`config.mk`:
```
export PLATFORM = ihp-sg13g2
export DESIGN_NAME = divisor_frecuencia_multi
export DESIGN_NICKNAME = d
export VERILOG_FILES = /design/src/rtl/divisor_pkg.sv /design/src/rtl/divisor_canal.sv /design/src/rtl/divisor_frecuencia_multi.sv
export SDC_FILE = /design/constraint.sdc
export NUM_CORES = 1
export LEC_CHECK = 0
export ABC_CLOCK_PERIOD_IN_PS = 2600
export BUFFER_PORTS_ARGS = -buffer_cell sg13g2_buf_2
export CORE_MARGIN = 18
export CORE_UTILIZATION = 40
export DETAILED_ROUTE_END_ITERATION = 8
export HOLD_SLACK_MARGIN = 0.15
export SYNTH_ARGS = -nofsm -noshare
export SYNTH_HDL_FRONTEND = slang
export SYNTH_SLANG_ARGS = --single-unit
export TNS_END_PERCENT = 50
```
`constraint.sdc`:
```
create_clock -name clk -period 2.6 [get_ports clk]
set_input_delay 0 -clock clk [delete_from_list [all_inputs] [get_ports clk]]
set_output_delay 0 -clock clk [all_outputs]
set_load 0.1 [all_outputs]
```
`src/rtl/divisor_pkg.sv`:
```
// Shared types, defaults and helpers for the multi-channel frequency divider.
package divisor_pkg;

  localparam int DEFAULT_WIDTH           = 17;
  localparam int DEFAULT_DIV_100MHZ_1KHZ = 49_999;

  typedef enum logic {
    CH_IDLE = 1'b0,
    CH_RUN  = 1'b1
  } ch_state_t;

  // Channel-select width; never zero, so a single-channel build still has a port.
  function automatic int ch_width(input int n);
    return (n <= 2) ? 1 : $clog2(n);
  endfunction

endpackage

```
`src/rtl/divisor_canal.sv`:
```
// One divider channel: counter, active/shadow divisor pair, registered clk_out/tick/pending.
// Optional phase-align input under DIVISOR_PHASE_SYNC_EN.
module divisor_canal
  import divisor_pkg::*;
#(
  parameter int WIDTH       = DEFAULT_WIDTH,
  parameter int DEFAULT_DIV = DEFAULT_DIV_100MHZ_1KHZ
) (
  input  logic             clk,
  input  logic             rst_n,
  input  logic             en,
  input  logic             wr,
  input  logic [WIDTH-1:0] wr_div,
`ifdef DIVISOR_PHASE_SYNC_EN
  input  logic             sync,
`endif
  output logic             clk_out,
  output logic             tick,
  output logic             pending
);

  localparam logic [WIDTH-1:0] DEFAULT_VAL = WIDTH'(DEFAULT_DIV);

  ch_state_t        state;
  logic [WIDTH-1:0] cnt_reg, cnt_next;
  logic [WIDTH-1:0] active_reg, active_next;
  logic [WIDTH-1:0] shadow_reg, shadow_next;
  logic             clk_reg, clk_next;
  logic             tick_reg, tick_next;
  logic             pending_reg, pending_next;
  logic             wrap;

  always_ff @(posedge clk) begin
    if (!rst_n) begin
      cnt_reg     <= '0;
      active_reg  <= DEFAULT_VAL;
      shadow_reg  <= DEFAULT_VAL;
      clk_reg     <= 1'b0;
      tick_reg    <= 1'b0;
      pending_reg <= 1'b0;
    end else begin
      cnt_reg     <= cnt_next;
      active_reg  <= active_next;
      shadow_reg  <= shadow_next;
      clk_reg     <= clk_next;
      tick_reg    <= tick_next;
      pending_reg <= pending_next;
    end
  end

  always_comb begin
    state        = en ? CH_RUN : CH_IDLE;
    wrap         = (cnt_reg == active_reg);
    cnt_next     = cnt_reg;
    active_next  = active_reg;
    shadow_next  = shadow_reg;
    clk_next     = clk_reg;
    tick_next    = tick_reg;
    pending_next = pending_reg;

    case (state)
      CH_IDLE: begin
        cnt_next  = '0;
        clk_next  = 1'b0;
        tick_next = 1'b0;
        // A stopped channel has no period to protect, so writes land immediately.
        if (wr) begin
          shadow_next  = wr_div;
          active_next  = wr_div;
          pending_next = 1'b0;
        end else if (pending_reg) begin
          active_next  = shadow_reg;
          pending_next = 1'b0;
        end
      end

      CH_RUN: begin
`ifdef DIVISOR_PHASE_SYNC_EN
        if (sync) begin
          cnt_next     = '0;
          clk_next     = 1'b0;
          tick_next    = 1'b0;
          active_next  = shadow_reg;
          pending_next = 1'b0;
        end else
`endif
        if (wrap) begin
          cnt_next     = '0;
          clk_next     = ~clk_reg;
          tick_next    = 1'b1;
          active_next  = shadow_reg;
          pending_next = 1'b0;
        end else begin
          cnt_next  = cnt_reg + WIDTH'(1);
          tick_next = 1'b0;
        end
        // A write coinciding with a wrap still waits for the following wrap.
        if (wr) begin
          shadow_next  = wr_div;
          pending_next = 1'b1;
        end
      end

      default: ;
    endcase
  end

  assign clk_out = clk_reg;
  assign tick    = tick_reg;
  assign pending = pending_reg;

endmodule

```
`src/rtl/divisor_frecuencia_multi.sv`:
```
// Multi-channel programmable frequency divider: write decode and channel array.
// Build with DIVISOR_PHASE_SYNC_EN to add the sync phase-align input.
module divisor_frecuencia_multi
  import divisor_pkg::*;
#(
  parameter int CHANNELS    = 4,
  parameter int WIDTH       = DEFAULT_WIDTH,
  parameter int DEFAULT_DIV = DEFAULT_DIV_100MHZ_1KHZ
) (
  input  logic                            clk,
  input  logic                            rst_n,
  input  logic [CHANNELS-1:0]             en,
  input  logic                            wr_en,
  input  logic [ch_width(CHANNELS)-1:0]   wr_ch,
  input  logic [WIDTH-1:0]                wr_div,
`ifdef DIVISOR_PHASE_SYNC_EN
  input  logic                            sync,
`endif
  output logic [CHANNELS-1:0]             clk_out,
  output logic [CHANNELS-1:0]             tick,
  output logic [CHANNELS-1:0]             pending
);

  localparam int CH_W = ch_width(CHANNELS);

  logic [CHANNELS-1:0] wr_sel;

  genvar gi;
  generate
    for (gi = 0; gi < CHANNELS; gi++) begin : g_ch
      // Channel numbers at or above CHANNELS match no slot, so such writes vanish.
      assign wr_sel[gi] = wr_en && (wr_ch == CH_W'(gi));

      divisor_canal #(
        .WIDTH       (WIDTH),
        .DEFAULT_DIV (DEFAULT_DIV)
      ) u_canal (
        .clk     (clk),
        .rst_n   (rst_n),
        .en      (en[gi]),
        .wr      (wr_sel[gi]),
        .wr_div  (wr_div),
`ifdef DIVISOR_PHASE_SYNC_EN
        .sync    (sync),
`endif
        .clk_out (clk_out[gi]),
        .tick    (tick[gi]),
        .pending (pending[gi])
      );
    end
  endgenerate

endmodule

```
After elaboration in Yosys (flattened, before gate mapping)
Cells that the tools add are included.
{"block": "word_totals", "inputBits": 26, "ff_bits": 216}
{"block": "classes", "n_reduce_logical": 9, "muxes": 60, "add_sub_neg": 4, "eq_ne": 19, "n_bitwise": 8}
{"cell": "$mux 17", "count": 20}
{"cell": "$pmux 17 s2", "count": 8}
{"cell": "$add 17x1->17 const B", "count": 4}
{"cell": "$eq 17x17->1", "count": 4}
{"cell": "$pmux 1 s2", "count": 12}
{"cell": "$mux 1", "count": 20}
{"cell": "$ne 3x1->1 const B", "count": 4}
{"cell": "$ne 3x2->1 const B", "count": 4}
{"cell": "$ne 2x2->1 const B", "count": 4}
{"cell": "$not 1->1", "count": 8}
{"cell": "$reduce_and 2->1", "count": 4}
{"cell": "$eq 2x2->1 const B", "count": 2}
{"cell": "$logic_and 1x1->1", "count": 4}
{"cell": "$eq 2x1->1 const B", "count": 1}
{"cell": "$logic_not 2->1", "count": 1}

Longest topological paths before layout
Gate-level depths: netlist of run 1.
{"block": "logic_depth", "depth_word": 4, "ltp_mapped": 10, "mapped_depth_nobuf": 6}

Cells and area by module
From an unflattened synthesis of run 1, not the netlist that was laid out.
{"block": "unflattened", "hier_cells": 1293, "hier_area_um2": 22178.0}
{"mod": "divisor_canal at g_ch[0].u_canal ...", "cells_each": 322, "n_inst": 3, "area_each_um2": 5526.4, "seq_area_each_um2": 2645.4}
{"mod": "divisor_canal at g_ch[3].u_canal", "cells_each": 321, "n_inst": 1, "area_each_um2": 5537.2, "seq_area_each_um2": 2645.4}
{"mod": "divisor_frecuencia_multi", "cells_each": 6, "n_inst": 1, "area_each_um2": 61.7, "seq_area_each_um2": 0.0}

Least setup slack after synthesis of run 1
No wires, ideal clock.
{"block": "synth_timing", "path_type": "reg2reg", "startpoint": "reg g_ch[3].u_canal.cnt_reg[0]", "endpoint": "reg g_ch[3].u_canal.active_reg[13]", "period_less_slack_ns": 1.446, "slack_ns": 1.154, "path_stages_with_launch": 11, "t_required_ns": 2.484, "setup_ns": 0.116, "arrival_ns": 1.330, "path_buffers": 4, "path_cell_list": "dfrbpq_1 buf_16 xor2_1 nor4_2 nand4_1 or2_1 buf_4 a221oi_1 buf_8 buf_16 a21o_1"}
{"block": "synth_via", "elab_chain_cells": 3}
{"element": "start: declaration", "line": "divisor_canal.sv:25", "source": "logic [WIDTH-1:0] cnt_reg, cnt_next;"}
{"element": "start signal: assignment", "line": "divisor_canal.sv:42", "source": "cnt_reg <= cnt_next;"}
{"element": "$eq 17x17->1", "line": "divisor_canal.sv:53", "source": "wrap = (cnt_reg == active_reg);"}
{"element": "$ne 2x2->1 (no line)"}
{"element": "$reduce_and 2->1 (no line)"}
{"element": "end signal: assignment", "line": "divisor_canal.sv:43", "source": "active_reg <= active_next;"}
{"element": "end: declaration", "line": "divisor_canal.sv:26", "source": "logic [WIDTH-1:0] active_reg, active_next;"}
Every way passes these cells.
A chain may end at the register's enable or synchronous reset.

Worst setup path in the final report of run 1
{"block": "layout_timing", "startpoint": "in wr_ch[0]", "endpoint": "reg g_ch[3].u_canal.active_reg[2]"}
{"block": "layout_via", "elab_chain_cells": 4, "elab_cells_between_ends": 6, "cone_classes": "eq/ne (2); mux (2); reduce/logical (2)"}
{"element": "start: declaration", "line": "divisor_frecuencia_multi.sv:14", "source": "input logic [ch_width(CHANNELS)-1:0] wr_ch,"}
{"element": "$eq 2x2->1 *", "line": "divisor_frecuencia_multi.sv:32", "source": "assign wr_sel[gi] = wr_en && (wr_ch == CH_W'(gi));"}
{"element": "$logic_and 1x1->1 *", "line": "divisor_frecuencia_multi.sv:32"}
{"element": "$mux 17 or $ne 3x1->1 (tied branches)"}
{"element": "$pmux 17 s2 or $reduce_and 2->1 (tied branches)"}
Every way passes the cells marked *; elsewhere a longest branch is shown, timed or not.

==> results of run 1 <==
## placed cells by master, fill, tap and decap left out
cell and n:
buf_8 5, tiehi 216, xnor2_1 56, a21oi_1 74, or4_1 1, nor2b_1 2
mux2_1 86, and4_1 3, or2_1 2, nor3_1 3, nor2_1 97, nor3_2 1
inv_1 28, and3_1 7, dlygate4sd3_1 27, nand2b_1 65, a221oi_1 1, buf_1 67
o21ai_1 10, nor4_2 4, buf_16 28, nand4_1 21, a22oi_1 9, dfrbpq_1 216
nand2_1 190, a21o_1 8, nand3_1 62, buf_2 37, xor2_1 80, and2_1 1
nor4_1 5
## critical path, stage by stage
cell	delay [ns]
dlygate4sd3_1	0.35
buf_2	0.13
nand3_1	0.37
nor2_1	0.41
buf_1	0.24
buf_1	0.20
nand2b_1	0.09
o21ai_1	0.07
a22oi_1	0.08
## metal layers
metal	track usage	routed length, um	vias to the layer above
Metal5	0	0	-
Metal4	0	252	0
Metal3	0.106	14800	53
Metal2	0.158	17900	3276
Metal1	-	-	4204
## per-stage QoR
| stage | instances | setup slack (ns) | hold WS, ns | total power, mW | utilization |
|---|---|---|---|---|---|
| after CTS | 1412 | 0.834 | 0.288 | 7.45 | 0.466 |
| after global placement | 1352 | 0.863 | 0.244 | 4.79 | 0.430 |
| after global routing | 1412 | 0.639 | 0.309 | 7.62 | 0.466 |
| final | 1412 | 0.833 | 0.296 | 7.42 | 0.466 |
| after floorplan | 1363 | 1.15 | 0.115 | 4.72 | - |
| after detailed placement | 1352 | 0.844 | 0.238 | 4.79 | 0.430 |
## cell families after synthesis
group | count (synthesis) | share of synthesized area
AND/OR/NAND/NOR | 464 | 0.190
buffers and inverters | 143 | 0.0612
AO/OA/AOI/OAI | 102 | 0.0484
multiplexers | 86 | 0.0773
flip-flops | 216 | 0.524
XOR/XNOR | 136 | 0.0978
other | 1 | 0.000360
## how the worst max path moves through the flow
stage | startpoint | to | cells past startpoint
floorplan | g_ch[3].u_canal.cnt_reg[0] | g_ch[3].u_canal.active_reg[13] | 10
global placement | wr_en | g_ch[1].u_canal.active_reg[6] | 9
detailed placement | g_ch[3].u_canal.cnt_reg[2] | g_ch[3].u_canal.active_reg[12] | 7
CTS | g_ch[3].u_canal.cnt_reg[2] | g_ch[3].u_canal.active_reg[12] | 7
global route | g_ch[3].u_canal.cnt_reg[8] | g_ch[3].u_canal.active_reg[12] | 7
finish | wr_ch[0] | g_ch[3].u_canal.active_reg[2] | 9
## where the power goes
group | internal, mW | switching (mW)
Combinational | 0.127 | 0.192
Sequential | 4.44 | 0.0268
Clock | 1.70 | 0.937
## area by class of cell
cell class	instances	area share
Clock buffer	33	0.0596
Inverter	28	0.00654
Multi-Input combinational cell	788	0.358
Sequential cell	216	0.454
Tie cell	216	0.0673
Timing Repair Buffer	131	0.0542
## what timing repair did
| action | 4_1_cts | 5_1_grt |
|---|---|---|
| setup endpoints to repair | 0 | 0 |
| hold buffers | 27 | 0 |
| hold endpoints to repair | 144 | 0 |
==> impl_metrics.py, run 1 <==
metrics = {
    "yosys": {
        "netlist_area_um2": 20200,
        "synth_most_common_cell": "dfrbpq_1",
        "yosys.area.top_type_share": 0.524,
        "synth.area.top_cells": "dfrbpq_1 52%, mux2_1 7.7%, nand2_1 6.8%, xor2_1 5.8%, xnor2_1 4.0%",
        "yosysUniqueCellTypes": 31,
        "syn_area_per_cell_um2": 17.6,
        "synthFlopType": "dfrbpq_1",
        "synth_seq_cells": 216,
        "synth_common_cells": "216 x dfrbpq_1, 190 x nand2_1, 97 x nor2_1",
        "yosys_warnings": 1,
        "yosysSeqAreaShare": 0.524,
        "synth_top_area_cell": "dfrbpq_1",
        "postSynthCellCount": 1148,
    },
    "clocking": {
        "tritoncts": "done",
        "cts_buffers": 32,
        "clk_latency_ns": 0.30,
        "cts-resized-gates": 0,
        "cts_root_buf": "buf_8",
        "clk_pin_slew_ns": 0.03,
        "clock-sinks": 216,
        "clk_path_buf_depth": 3,
        "cts_setup_buffers": 0,
        "htree_levels": 2,
    },
    "layout": {
        "regArea_um2": 10600,
        "syn_to_final_growth_pct": 15.5,
        "fin_area_um2": 23300,
        "multiInputGateArea_um2": 8350,
        "layout-drive-gt1-share": 0.0531,
        "fillCellCount": 2884,
        "fin_nets": 1439,
        "n_antenna_cell": 0,
    },
    "worst_hold_path": {
        "holdPathEnd": "g_ch[0].u_canal.shadow_reg[12]",
        "hp-class": "register to register",
        "min_from": "g_ch[0].u_canal.shadow_reg[12]",
        "hold_path_depth": 2,
    },
    "drt": {
        "drc": 0,
        "vias_per_cell": 5.33,
        "vias": 7533,
        "drtIter0Drc": 275,
        "wl_um": 33000,
        "final_antenna_net_count": 0,
        "firstDrtPassIters": 4,
        "wire_per_inst_um": 23.4,
    },
    "job": {
        "maxCapViolations": 0,
    },
    "setup_path": {
        "crit_fanout": 8,
        "cp.arrival_ns": 1.94,
        "reg2reg_to": "g_ch[3].u_canal.active_reg[12]",
        "cp-start-kind": "input pin",
        "reg2reg_from": "g_ch[3].u_canal.cnt_reg[2]",
        "rrSetupSlack_ns": 0.85,
        "r2r_cells": 7,
        "crit_path_end_kind": "register",
        "required_ns": 2.78,
        "path_class": "input pin to register",
    },
    "die": {
        "die_area_um2": 67900,
        "die_h_um": 261,
        "die_w_um": 261,
        "ioPinCount": 38,
        "start_util": 0.404,
        "n_tap_cell": 0,
        "row_count": 59,
        "coreArea_um2": 50000,
    },
    "sta": {
        "hold_viol_final": 0,
        "final_max_slew_viol_count": 0,
        "setup_viol": 0,
        "rsz0062_at_grt": "false",
        "period_needed_ns": 1.77,
        "slew_headroom": 0.833,
        "fanout_violations": 0,
        "period_share": 0.680,
        "max_freq_mhz": 566,
        "tightest_slew_ns": 0.420,
        "finClkSkew_ns": 0.00803,
        "fin_tns_setup_ns": 0,
    },
    "global_routing": {
        "antenna_found_initial": 0,
        "track_usage": 0.0647,
        "grt_pass1_wl_um": 53000,
        "grt_pass1_vias": 8088,
        "grt_overflow": 0,
        "grt_start_max_net_pins": 9,
    },
    "place": {
        "port_buffers": 37,
        "place_area_um2": 21500,
        "dpl.hpwl_um": 24500,
        "gp_congestion": 0.474,
    },
    "power": {
        "leakage_nw": 1790,
        "p_per_area_nw_per_um2": 318,
        "irDropWorstVdd_v": 0.00313,
    },
    "outcome": {
        "status": "finished, final reports clean",
    },
}
Note: power is estimated with default switching activity, not from simulation.
==> inputs of run 2 (changes only) <==
Settings changed: ABC_AREA from default to 1, ABC_CLOCK_PERIOD_IN_PS 2600 to 1600.
Clock period 2.6 ns to 1.6 ns, I/O delays scaled along.
==> impl_metrics.py, run 2 <==
metrics = {
    "power": {
        "leakage_nw": 1600,
        "irDropWorstVdd_v": 0.00757,
        "fin_total_pwr_mw": 12.3,
        "p_per_area_nw_per_um2": 525,
    },
    "die": {
        "ioPinCount": 38,
        "die_w_um": 255,
        "start_util": 0.408,
        "die_area_um2": 65200,
        "coreArea_um2": 47200,
        "die_h_um": 255,
        "n_tap_cell": 0,
        "row_count": 57,
    },
    "global_routing": {
        "grt_start_max_net_pins": 9,
        "track_usage": 0.0689,
        "grt_pass1_vias": 8599,
        "grt_overflow": 0,
        "antenna_found_initial": 0,
        "grt_pass1_wl_um": 54200,
    },
    "setup_path": {
        "crit_fanout": 4,
        "cp-start-kind": "register",
        "critPathSlowestCell": "dfrbpq_1",
        "required_ns": 1.78,
        "critical_path.max_stage_delay_ns": 0.22,
        "cp.arrival_ns": 1.72,
        "crit_path_end_kind": "register",
        "cp_cell_sequence": "nand2_2, nor3_2, nand4_1, buf_2, nor3_2, nand4_1, buf_4, nor3_2, nand3_1, nand2_1, nor2b_2",
        "path_class": "register to register",
        "cp_common_cell": "nor3_2",
    },
    "sta": {
        "period_needed_ns": 1.54,
        "finClkSkew_ns": 0.00459,
        "hold_viol_final": 0,
        "tightest_slew_ns": 0.283,
        "max_freq_mhz": 650,
        "rsz0062_at_grt": "true",
        "fanout_violations": 0,
        "period_share": 0.962,
        "fin_ws_ns": 0.0605,
        "fin_hold_ws_ns": 0.278,
        "final_max_slew_viol_count": 0,
        "slew_headroom": 0.887,
        "setup_viol": 0,
    },
    "drt": {
        "wl_um": 34300,
        "vias_per_cell": 5.40,
        "firstDrtPassIters": 5,
        "wire_per_inst_um": 21.4,
        "final_antenna_net_count": 0,
        "drc": 0,
        "vias": 8660,
        "drtIter0Drc": 416,
    },
    "layout": {
        "fin_util": 0.499,
        "final_common_cell": "tiehi",
        "regArea_um2": 10600,
        "fin_nets": 1631,
        "syn_to_final_growth_pct": 22.2,
        "fillCellCount": 2730,
        "layout_common_cells": "216 x tiehi, 211 x dfrbpq_1, 152 x nand2_1",
        "multiInputGateArea_um2": 7440,
        "finalNonFillerCells": 1604,
        "n_antenna_cell": 0,
        "layout-drive-gt1-share": 0.0754,
    },
    "yosys": {
        "synth_seq_cells": 216,
        "synth.area.top_cells": "dfrbpq_1 55%, o21ai_1 6.6%, nand2_1 5.8%, a21oi_1 5.3%, nor2_1 5.1%",
        "synth_top_area_cell": "dfrbpq_1",
        "syn_area_per_cell_um2": 15.5,
        "synth_most_common_cell": "dfrbpq_1",
        "netlist_area_um2": 19200,
        "yosys_warnings": 1,
        "synthFlopType": "dfrbpq_1",
        "yosysUniqueCellTypes": 25,
        "synth_common_cells": "216 x dfrbpq_1, 154 x nand2_1, 140 x o21ai_1",
        "yosys.area.top_type_share": 0.550,
        "yosysSeqAreaShare": 0.550,
        "postSynthCellCount": 1237,
    },
    "place": {
        "port_buffers": 37,
        "gp_congestion": 0.471,
        "dp.cells": 1518,
        "dpl.hpwl_um": 25900,
        "dp_slack_ns": 0.0467,
    },
    "clocking": {
        "htree_levels": 2,
        "clk_path_buf_depth": 3,
        "tritoncts": "done",
        "clk_pin_slew_ns": 0.03,
        "cts_buffers": 32,
        "cts_root_buf": "buf_8",
        "clock-sinks": 216,
        "clk_latency_ns": 0.30,
    },
    "outcome": {
        "status": "finished, final reports clean",
    },
    "worst_hold_path": {
        "hp-class": "register to register",
    },
    "job": {
        "maxCapViolations": 0,
    },
}
-- run 2: changes by cell type after synthesis, sizes merged, moves of 39 or more --
cell,change
o21ai,+130
inv,+99
nor3,+83
mux2,-82
nand2b,-60
xor2,-58
buf,-40
a21oi,+39
nor2,+39
-- run 2: critical path, delay by kind of cell (launching register included) --
| family | cells | cell delay [ns] |
|---|---|---|
| buffers and inverters | 2 | 0.23 |
| DFF | 1 | 0.22 |
| and+or+nand+nor | 9 | 0.98 |
-- run 2: cell type report --
class / count / share of cell area
clock buffers: 33 / 0.0590
inverters: 127 / 0.0295
multi-input cells: 818 / 0.317
tie cells: 216 / 0.0667
flip-flops and latches: 216 / 0.450
repair buffers: 194 / 0.0778
-- run 2: per-stage QoR --
step	cell area, um^2	TNS, ns
after global routing	23500	-0.289
final	23500	0
after global placement	21400	0
after CTS	23300	0
after detailed placement	21400	0
after floorplan	20800	0
-- run 2: repair_timing --
action | CTS | global route
endpoints found under the hold margin | 115 | 0
setup buffers | 0 | 22
gates resized for setup | 0 | 14
setup endpoints to repair | 0 | 57
hold buffers | 31 | 0
-- run 2: worst paths after layout --
kind	start	end	slack, ns	depth (start not counted)
worst max-delay path	g_ch[0].u_canal.cnt_reg[0]	g_ch[0].u_canal.cnt_reg[16]	0.06	11
worst min-delay path	g_ch[2].u_canal.cnt_reg[0]	g_ch[2].u_canal.cnt_reg[0]	0.28	1
worst max register to register	g_ch[0].u_canal.cnt_reg[0]	g_ch[0].u_canal.cnt_reg[16]	0.06	11
worst min register to register	g_ch[2].u_canal.cnt_reg[0]	g_ch[2].u_canal.cnt_reg[0]	0.28	1
-- run 2: logic make-up after synthesis --
group / synth area share
flip-flops: 0.550
AO/OA/AOI/OAI: 0.134
AND/OR/NAND/NOR: 0.213
buffers and inverters: 0.0646
multiplexers: 0.00377
other: 0.000377
XOR/XNOR: 0.0340
-- run 2: per-layer routing --
layer   vias to the layer above  global-route usage  routed length (um)  share of wire
Metal1                     4776                   -                   -              -
Metal2                     3773               0.177               19200           0.56
Metal3                      107               0.105               14300           0.42
Metal4                        4             0.00200                 767          0.022
Metal5                        -                   0                  17        0.00050
-- run 2: power breakdown --
part / internal (mW) / switching (mW) / total [mW]
clock network: 2.76 / 1.52 / 4.28
registers: 7.35 / 0.0820 / 7.43
logic: 0.239 / 0.402 / 0.642
total: 10.3 / 2.01 / 12.3
